===== src/rtl/valid_ready_pipe.sv =====
// valid_ready_pipe: DEPTH-stage valid/ready register pipeline with bubble collapse,
// combinational backpressure and synchronous flush.
module valid_ready_pipe #(
   parameter int WIDTH = 16,
   parameter int DEPTH = 3,
   parameter int CW    = $clog2(DEPTH+1)
) (
   input  logic             clk,
   input  logic             rst,
   input  logic             flush,
   input  logic             in_valid,
   output logic             in_ready,
   input  logic [WIDTH-1:0] in_data,
   output logic             out_valid,
   input  logic             out_ready,
   output logic [WIDTH-1:0] out_data,
   output logic [CW-1:0]    occupancy
);
   logic [DEPTH-1:0] v, adv, vs;
   logic [WIDTH-1:0] d  [DEPTH];
   logic [WIDTH-1:0] ds [DEPTH];
   logic             in_xfer, out_xfer;
   // a stage may advance when any stage from it to the output is empty, or the head drains
   for (genvar i = 0; i < DEPTH; i++) begin : g_adv
      assign adv[i] = out_ready || !(&v[DEPTH-1:i]);
   end
   always_comb begin
      vs[0] = in_valid && !flush;
      ds[0] = in_data;
      for (int i = 1; i < DEPTH; i++) begin
         vs[i] = v[i-1];
         ds[i] = d[i-1];
      end
   end
   assign in_ready  = adv[0] && !flush;
   assign out_valid = v[DEPTH-1];
   assign out_data  = d[DEPTH-1];
   assign in_xfer   = in_valid && in_ready;
   assign out_xfer  = out_valid && out_ready;
   // data registers only capture real beats so bubbles leave held payloads intact
   always_ff @(posedge clk or posedge rst) begin
      if (rst) begin
         v         <= '0;
         occupancy <= '0;
         for (int i = 0; i < DEPTH; i++) d[i] <= '0;
      end else begin
         for (int i = 0; i < DEPTH; i++) begin
            v[i] <= flush ? 1'b0 : adv[i] ? vs[i] : v[i];
            if (adv[i] && vs[i] && !flush) d[i] <= ds[i];
         end
         occupancy <= flush ? '0 : occupancy + CW'(in_xfer) - CW'(out_xfer);
      end
   end
endmodule


===== config.mk =====
export PLATFORM = asap7
export DESIGN_NAME = valid_ready_pipe
export DESIGN_NICKNAME = d
export VERILOG_FILES = /design/src/rtl/valid_ready_pipe.sv
export SDC_FILE = /design/constraint.sdc
export NUM_CORES = 1
export LEC_CHECK = 0
export ABC_CLOCK_PERIOD_IN_PS = 230
export BUFFER_PORTS_ARGS = -buffer_cell BUFx2_ASAP7_75t_R
export CAP_MARGIN = 0
export CORE_MARGIN = 1
export CORE_UTILIZATION = 48
export CORNER = TC
export DETAILED_ROUTE_END_ITERATION = 12
export PLACE_DENSITY = 0.71
export SLEW_MARGIN = 20
export SYNTH_ARGS = -nofsm -noshare
export SYNTH_HDL_FRONTEND = slang
export SYNTH_SLANG_ARGS = --single-unit

===== constraint.sdc =====
# times in ps, capacitances in fF
create_clock -name clk -period 230 [get_ports clk]
set_clock_uncertainty 5 [all_clocks]
set_input_delay 23 -clock clk [delete_from_list [all_inputs] [get_ports clk]]
set_output_delay 23 -clock clk [all_outputs]
set_load 10 [all_outputs]

==> results.toml, run 1 <==
[clock_network]
cts_tree = "done"
h-tree-depth = 2
clk_path_buf_depth = 2
clk_pin_slew_ps = 49
clockRootBuffer = "BUFx2"
clock-sinks = 53
cts_buffers = 5
insertion_delay_ps = 60

[pwr]
power_leakage_nw = 40.60
irDropWorstVdd_v = 0.005002
power_density_mw_per_mm2 = 14800
finalPower_mw = 0.7304

[worst_setup_path]
crit_fanout = 2
critPathLaunchType = "flop"
crit_family = "simple AND/OR/NAND/NOR gates"
slowest_delay_ps = 70
cp.arrival_ps = 241
crit_chain = "OR4x2 > BUFx6f > AND2x4 > BUFx12f"
worst-path-buf-inv = 2
crit_path_end_kind = "primary output"
critPathRequiredTime_ps = 202
crit_slowest_cell = "DFFASRHQNx1"
critPathKind = "reg -> out"

[floorplanning]
start_util_pct = 49.71
core_area_sq_um = 71.41
row_count = 31
die_area_sq_um = 112.4
io_pins = 41
fp.dieH_um = 10.60
fp.dieW_um = 10.60

[status]
violations = "setup timing"
status = "finished, violations left"

[yosys]
ys.warnings.count = 1
syn_area_per_cell_sq_um = 0.1578
async_flop_share_pct = 100.0
seq_area_frac_synth_pct = 56.59
synth_seq_cells = 53
synth.distinct_cells = 23
synthFlopType = "DFFASRHQNx1"
synth_cells = 225
netlist_area_sq_um = 35.50

[routing]
drt_iter0_drc = 39
postRouteAntennaNets = 0
wl_per_cell_um = 1.393
drt-vias-per-instance = 5.428
vias = 2361
drc = 0
firstDrtPassIters = 3
drt_wl_total_um = 606

[place]
gp_congestion = 0.5011
io_buffer_count = 40
preCtsSetupSlack_ps = -0.4500
dp_hpwl_um = 397.7

[sta]
setup_tns_ps = -1094
tightestPinTransition_ps = 106.9
fin_ws_ps = -38.97
setup_viol = 52
fin_crit_sh_pct = 116.9
timing.fmax_ghz = 3.718
rsz0062_at_grt = "yes"
fin_crit_ps = 269.0
max-slew-margin-rel_pct = 66.60
finalMaxSlewViolations = 0
hold_viol_final = 0

[final_layout]
seq_area_sq_um = 20.09
syn2layout_area_growth_pct = 39.06
mostFrequentLayoutCells = "BUFx2 (83), DFFASRHQNx1 (53), TIEHIx1 (53), OA21x2 (34), NAND2x1 (27)"
layout-drive-gt1-share_pct = 50.67
nNetsFinal = 393
multi_input_area_sq_um = 12.35
layout_commonest_cell = "BUFx2"
diodes = 0
utilization_pct = 69.13
fill_cells = 363

[global_routing]
grt_pass1_vias = 2229
grt_max_degree = 25
track_usage_pct = 6.805
grt-ovfl-total = 0
grt_first_pass_wirelength_mm = 1.001

[run]
cap_viol_max_count = 0

[hold_path]
min_path_type = "in -> reg"
[layer usage]
metal / GRT usage (%) / up-vias / routed length [um] / share of wire [%]
M7: 0 / - / 0 / 0
M6: 0 / 0 / 0 / 0
M5: 2.001 / 0 / 18 / 3.0
M4: 2.721 / 25 / 56 / 9.2
M3: 13.51 / 105 / 304 / 50
M2: 15.20 / 1298 / 227 / 37
M1: - / 933 / - / -
[metrics by stage]
stage	cell area (sq um)	hold slack, ps	cells
floorplan	37.89	12.61	277
global placement	41.71	44.81	364
detailed placement	41.71	45.23	364
CTS	47.01	2.879	421
global route	49.37	0.7555	435
finish	49.37	3.694	435
[layout make-up]
class                           instances  area share (%)
Clock buffer                            7           1.506
Clock inverter                          1          0.2067
Inverter                               25           2.422
Multi-Input combinational cell        119           25.01
Sequential cell                        53           40.70
Tap cell                               62           3.662
Tie cell                               53           4.696
Timing Repair Buffer                  115           21.80
[cell families after synthesis]
logic type      Yosys count  synth area share, %
simple gates             61                15.73
compound gates           58                17.86
flops                    53                56.59
buf+inv                  52                9.692
other cells               1               0.1232
[where the power goes]
| group | internal (mW) | switching [mW] |
|---|---|---|
| Clock | 0.0580 | 0.0866 |
| Combinational | 0.0958 | 0.152 |
| Sequential | 0.306 | 0.0321 |
[cell usage after synthesis (2+ instances only)]
cell type	count	area share [%]
BUFx3	3	0.74
OR3x1	3	0.74
BUFx2	19	3.9
AOI21x1	19	6.2
DFFASRHQNx1	53	57
NAND2x1	33	8.1
AND3x1	2	0.49
INVx1	25	3.1
OA21x2	34	9.8
AND2x2	18	4.4
BUFx6f	4	1.6
[worst register-to-register path, stage delays in order, from the launching register on]
cell         delay, ps
DFFASRHQNx1         70
OR4x2               52
BUFx3               23
BUFx6f              17
NAND3x2             29
BUFx6f              30
OAI21x1             13
AOI21x1             14
[registers in the layout, indices dropped and copies added (netlist names)]
name	count
v	3
occupancy	2
out_data	16
d	32
[repair_timing]
| item | in CTS | in global routing |
|---|---|---|
| endpoints found under the hold margin | 42 | 1 |
| hold buffers | 39 | 1 |
| cloned | 2 | 1 |
| gates resized for setup | 21 | 23 |
| setup buffers | 8 | 14 |
| setup endpoints to repair | 29 | 53 |
| pin swaps | 5 | 6 |
[worst paths after layout]
check	startpoint	to	slack (ps)	cells after the start
setup / recovery	v[0]	in_ready	-39	4
hold / removal	in_data[8]	d[40]	4	4
setup reg to reg	v[0]	occupancy[0]	-34	7
hold reg to reg	d[16]	d[16]	52	1
max in group asynchronous	rst	d[27]	134	5
min in group asynchronous	rst	d[44]	9	4
Power figures use the tool's default switching activity.
==> run 2, diff against run 1 <==
--- a/config.mk
+++ b/config.mk
@@ -5,6 +5,7 @@
 export SDC_FILE = /design/constraint.sdc
 export NUM_CORES = 1
 export LEC_CHECK = 0
+export ABC_AREA = 1
 export ABC_CLOCK_PERIOD_IN_PS = 230
 export BUFFER_PORTS_ARGS = -buffer_cell BUFx2_ASAP7_75t_R
 export CAP_MARGIN = 0
==> results.toml, run 2 <==
[global_routing]
grt_first_pass_wirelength_um = 973
grt_pass1_vias = 2241
grt-ovfl-total = 0
track_usage_pct = 6.727
grt_max_degree = 33

[floorplanning]
fp.dieH_um = 10.58
fp.dieW_um = 10.58
row_count = 31
start_util_pct = 49.49
die_area_sq_um = 111.9
core_area_sq_um = 71.41
io_pins = 41

[pwr]
power_density_mw_per_mm2 = 14650
irDropWorstVdd_v = 0.003829
power_leakage_nw = 34.32
power.switching_mw = 0.2890
power_frac_seq_pct = 47.1
finalPower_mw = 0.7070
switching_share_pct = 40.87
p_int_mw = 0.4180
pwr-share-clk_pct = 16.8
p_comb_share_pct = 36.1

[routing]
drt_wl_total_um = 601
drt_iter0_drc = 45
drt-vias-per-instance = 5.486
firstDrtPassIters = 3
drc = 0
vias = 2370
wl_per_cell_um = 1.391
postRouteAntennaNets = 0

[place]
dp.cells = 366
dp_hpwl_um = 394.4
gp_congestion = 0.5055
io_buffer_count = 40

[final_layout]
largest_reg_flops = 32
largest-register = "d"
fill_cells = 372
syn2layout_area_growth_pct = 36.59
layout_commonest_cell = "BUFx2"
layout-drive-gt1-share_pct = 44.59
mostFrequentLayoutCells = "BUFx2 (90), DFFASRHQNx1 (53), TIEHIx1 (53), AO21x1 (35)"
nNetsFinal = 390
diodes = 0
utilization_pct = 67.60
layout.cells.non_filler = 432

[sta]
fin_crit_ps = 248.3
hold_viol_final = 0
setup_viol = 33
timing.fmax_ghz = 4.028
fin_ws_ps = -18.29
setup_tns_ps = -178.2
max-slew-margin-rel_pct = 69.67
fin_crit_sh_pct = 108.0
tightestPinTransition_ps = 97.07
rsz0062_at_grt = "yes"
finalMaxSlewViolations = 0
hold_slack_ps = 1.651

[worst_setup_path]
crit_path_end_kind = "primary output"
cp.arrival_ps = 220
critPathRequiredTime_ps = 202
crit_fanout = 2
crit_chain = "NOR2x2 > NAND3x1 > AND2x2 > BUFx6f"
crit_slowest_cell = "DFFASRHQNx1"
crit_family = "flip-flops"
worst-path-buf-inv = 1
critPathLaunchType = "flop"
critPathKind = "reg -> out"
slowest_delay_ps = 77

[yosys]
synth_seq_cells = 53
synth.top_cell.area_share_pct = 56.85
synthFlopType = "DFFASRHQNx1"
netlist_top_cells_count = "DFFASRHQNx1 (53), AO21x1 (35), NOR2x1 (33)"
syn_area_per_cell_sq_um = 0.1557
ys.warnings.count = 1
netlist_area_sq_um = 35.34
synthTopCellsByArea = "DFFASRHQNx1 (57%), AO21x1 (8.7%), NOR2x1 (8.2%)"
synth.distinct_cells = 23
synth_most_common_cell = "DFFASRHQNx1"
synth_cells = 227
synth_top_area_cell = "DFFASRHQNx1"
seq_area_frac_synth_pct = 56.85
async_flop_share_pct = 100.0

[run]
cap_viol_max_count = 0

[clock_network]
clk_pin_slew_ps = 48
clk_path_buf_depth = 2
cts_tree = "done"
insertion_delay_ps = 60
clock-sinks = 53
h-tree-depth = 2
cts_buffers = 5
clockRootBuffer = "BUFx2"

[status]
violations = "setup timing"
status = "finished, violations left"

[hold_path]
min_path_type = "in -> reg"
[run 2: power groups by stage]
stage | clock [mW] | combinational (mW) | sequential [mW]
6_report | 0.119 | 0.255 | 0.333
5_1_grt | 0.125 | 0.266 | 0.337
4_1_cts | 0.119 | 0.245 | 0.329
3_5_place_dp | 0 | 0.231 | 0.337
3_3_place_gp | 0 | 0.229 | 0.337
2_1_floorplan | 0 | 0.211 | 0.334
[run 2: tightest hold or removal path, cell delays in order]
cell	delay (ps)
BUFx2	17
NAND2x2	12
INVx1	14
AO21x1	22
[run 2: worst paths after layout]
| kind | startpoint | end | slack (ps) | depth (start not counted) |
|---|---|---|---|---|
| max reg2reg | v[2] | d[34] | -11 | 7 |
| min reg2reg | d[21] | d[21] | 52 | 1 |
| min in group asynchronous | rst | occupancy[1] | 3 | 4 |
| min | in_valid | v[0] | 2 | 4 |
| max in group asynchronous | rst | out_data[13] | 131 | 5 |
| max | v[2] | in_ready | -18 | 4 |
[run 2: metrics by stage]
step / worst slack, ps / area (sq um)
floorplan: -10.15 / 37.85
global placement: 7.423 / 41.61
detailed placement: 2.460 / 41.61
CTS: -18.94 / 45.74
global route: -25.78 / 48.27
finish: -18.29 / 48.27
[run 2: kinds of logic (layout without fill, tap and decap cells)]
group	Yosys count	count (layout)	synth area share (%)
buffers and inverters	51	140	9.076
AOI/OAI and AO/OA	57	57	15.88
xor gates and xnor gates	1	1	0.4538
and+or+nand+nor	64	66	17.62
DFF	53	53	56.85
other	1	53	0.1238
[run 2: metal layers]
metal	GRT usage [%]	vias to the layer above	wire (um)
M7	0	-	0
M6	0	0	0
M5	2.774	0	20
M4	2.191	25	45
M3	13.20	114	301
M2	14.85	1306	233
M1	-	925	-
[run 2: final cells by class]
type	instances	area, sq um	share of cell area, %
clock buffers	6	0.4374	0.9061
clock inverters	2	0.1750	0.3624
inverters	27	1.443	2.990
multi-input cells	124	13.14	27.21
flip-flops and latches	53	20.09	41.62
well taps	62	1.808	3.745
tie cells	53	2.318	4.802
repair buffers	104	8.748	18.12
repair inverters	1	0.1166	0.2416
[run 2: what timing repair did]
item | in CTS | in global routing
hold endpoints to repair | 38 | 8
hold buffers | 36 | 8
cloned | 2 | 6
setup buffers | 4 | 2
pin swaps | 4 | 2
endpoints found under the setup margin | 20 | 51
resized for setup | 12 | 26
==> run 3, diff against run 2 <==
--- a/config.mk
+++ b/config.mk
@@ -14,6 +14,7 @@
 export CORNER = TC
 export DETAILED_ROUTE_END_ITERATION = 12
 export PLACE_DENSITY = 0.71
+export SKIP_CTS_REPAIR_TIMING = 1
 export SLEW_MARGIN = 20
 export SYNTH_ARGS = -nofsm -noshare
 export SYNTH_HDL_FRONTEND = slang
==> constraint.sdc (replaced) <==
# times in ps, capacitances in fF
create_clock -name clk -period 230 [get_ports clk]
set_clock_uncertainty 5 [all_clocks]
set_input_delay 34.5 -clock clk [delete_from_list [all_inputs] [get_ports clk]]
set_output_delay 34.5 -clock clk [all_outputs]
set_load 10 [all_outputs]
==> results.toml, run 3 (synthesis results as in run 2) <==
[pwr]
power_frac_seq_pct = 45.4
power_density_mw_per_mm2 = 15190
power_leakage_nw = 34.46
switching_share_pct = 38.99
power.switching_mw = 0.2839
pwr-share-clk_pct = 19.7
irDropWorstVdd_v = 0.004562
p_comb_share_pct = 34.8
p_int_mw = 0.4442

[routing]
drt_wl_total_um = 587
drc = 0
drt_iter0_drc = 19
vias = 2278
drt-vias-per-instance = 5.347
m4WireLength_um = 41
postRouteAntennaNets = 0
dr_wl_m3_um = 295
firstDrtPassIters = 3
wl_m2_um = 230
wl_per_cell_um = 1.378

[floorplanning]
start_util_pct = 49.49
fp.dieW_um = 10.58
die_area_sq_um = 111.9
row_count = 31
core_area_sq_um = 71.41
fp.dieH_um = 10.58
io_pins = 41

[sta]
hold_viol_final = 0
fin_crit_sh_pct = 114.6
setup_tns_ps = -288.5
tightestPinTransition_ps = 92.22
fin_crit_ps = 263.6
setup_viol = 35
timing.fmax_ghz = 3.793
fin_ws_ps = -33.61
finalMaxSlewViolations = 0
rsz0062_at_grt = "yes"
max-slew-margin-rel_pct = 71.18

[status]
status = "finished, violations left"
violations = "setup timing"

[global_routing]
grt_max_degree = 33
grt_first_pass_wirelength_um = 862
track_usage_pct = 5.996
grt_pass1_vias = 1941
grt-ovfl-total = 0

[final_layout]
multi_input_area_sq_um = 12.90
nNetsFinal = 384
largest_reg_flops = 32
postLayoutCellArea_sq_um = 47.92
layout.cells.non_filler = 426
layout_commonest_cell = "BUFx2"
mostFrequentLayoutCells = "BUFx2 (79), DFFASRHQNx1 (53), TIEHIx1 (53), AO21x1 (35), NOR2x1 (25)"
diodes = 0
layout-drive-gt1-share_pct = 41.48
fill_cells = 393
seq_area_sq_um = 20.09
syn2layout_area_growth_pct = 35.60
largest-register = "d"

[clock_network]
clk_pin_slew_ps = 47
clock-sinks = 53
clockRootBuffer = "BUFx2"
cts_tree = "done"
insertion_delay_ps = 59
cts_buffers = 5
h-tree-depth = 2
clk_path_buf_depth = 2

[hold_path]
min_path_type = "in -> reg"

[worst_setup_path]
cp.arrival_ps = 224
crit_slowest_cell = "DFFASRHQNx1"
crit_chain = "NOR2x2 > NAND3x1 > AND2x2 > BUFx6f"
crit_path_end_kind = "primary output"
critPathRequiredTime_ps = 191
slowest_delay_ps = 77
crit_fanout = 3
critPathLaunchType = "flop"
critPathKind = "reg -> out"

[place]
dp.cells = 367
gp_congestion = 0.5072
io_buffer_count = 40
dp_hpwl_um = 398.7
placed_area_sq_um = 41.76

[run]
cap_viol_max_count = 0
-- run 3: final cells by class --
cell class / instances / area share, %
Sequential cell: 53 / 41.92
Inverter: 27 / 2.951
Tie cell: 53 / 4.837
Multi-Input combinational cell: 124 / 26.92
Tap cell: 62 / 3.772
Timing Repair Buffer: 98 / 17.58
Clock buffer: 7 / 1.552
Clock inverter: 1 / 0.2130
Timing Repair inverter: 1 / 0.2434
-- run 3: stage by stage --
step / worst slack (ps) / power (mW) / hold slack, ps / utilization, %
after floorplan: -10.15 / 0.5449 / 28.55 / -
after detailed placement: 1.490 / 0.5693 / 53.31 / 58.47
final: -33.61 / 0.7281 / 12.59 / 67.11
after global placement: 7.107 / 0.5670 / 53.10 / 58.47
after CTS: -61.36 / 0.7059 / -19.75 / 59.66
after global routing: -42.19 / 0.7487 / 10.22 / 67.11
-- run 3: worst max-delay path, delay by kind of cell (launching register included) --
kind                   cells  cell delay [ps]
DFF                        1               77
and+or+nand+nor            3               66
buffers and inverters      1               22
-- run 3: worst paths after layout --
path,start,endpoint,slack [ps],cells past startpoint
worst min register to register,d[16],d[16],51,1
worst max-delay path,v[2],in_ready,-34,4
max in group asynchronous,rst,d[28],131,5
min in group asynchronous,rst,occupancy[0],15,4
worst max register to register,v[2],occupancy[1],-16,7
worst min-delay path,flush,occupancy[0],13,4
-- run 3: layer usage --
metal	vias to the layer above	share of wire, %	track usage, %
M1	913	-	-
M2	1256	39	13.44
M3	85	50	11.27
M4	24	7.0	2.592
M5	0	3.2	2.242
M6	0	0	0
M7	-	0	0
-- run 3: power groups by stage --
stage	Sequential (mW)	Combinational, mW	Clock [mW]
global placement	0.337	0.230	0
CTS	0.329	0.232	0.145
detailed placement	0.338	0.232	0
floorplan	0.334	0.211	0
global route	0.334	0.264	0.151
finish	0.331	0.254	0.144
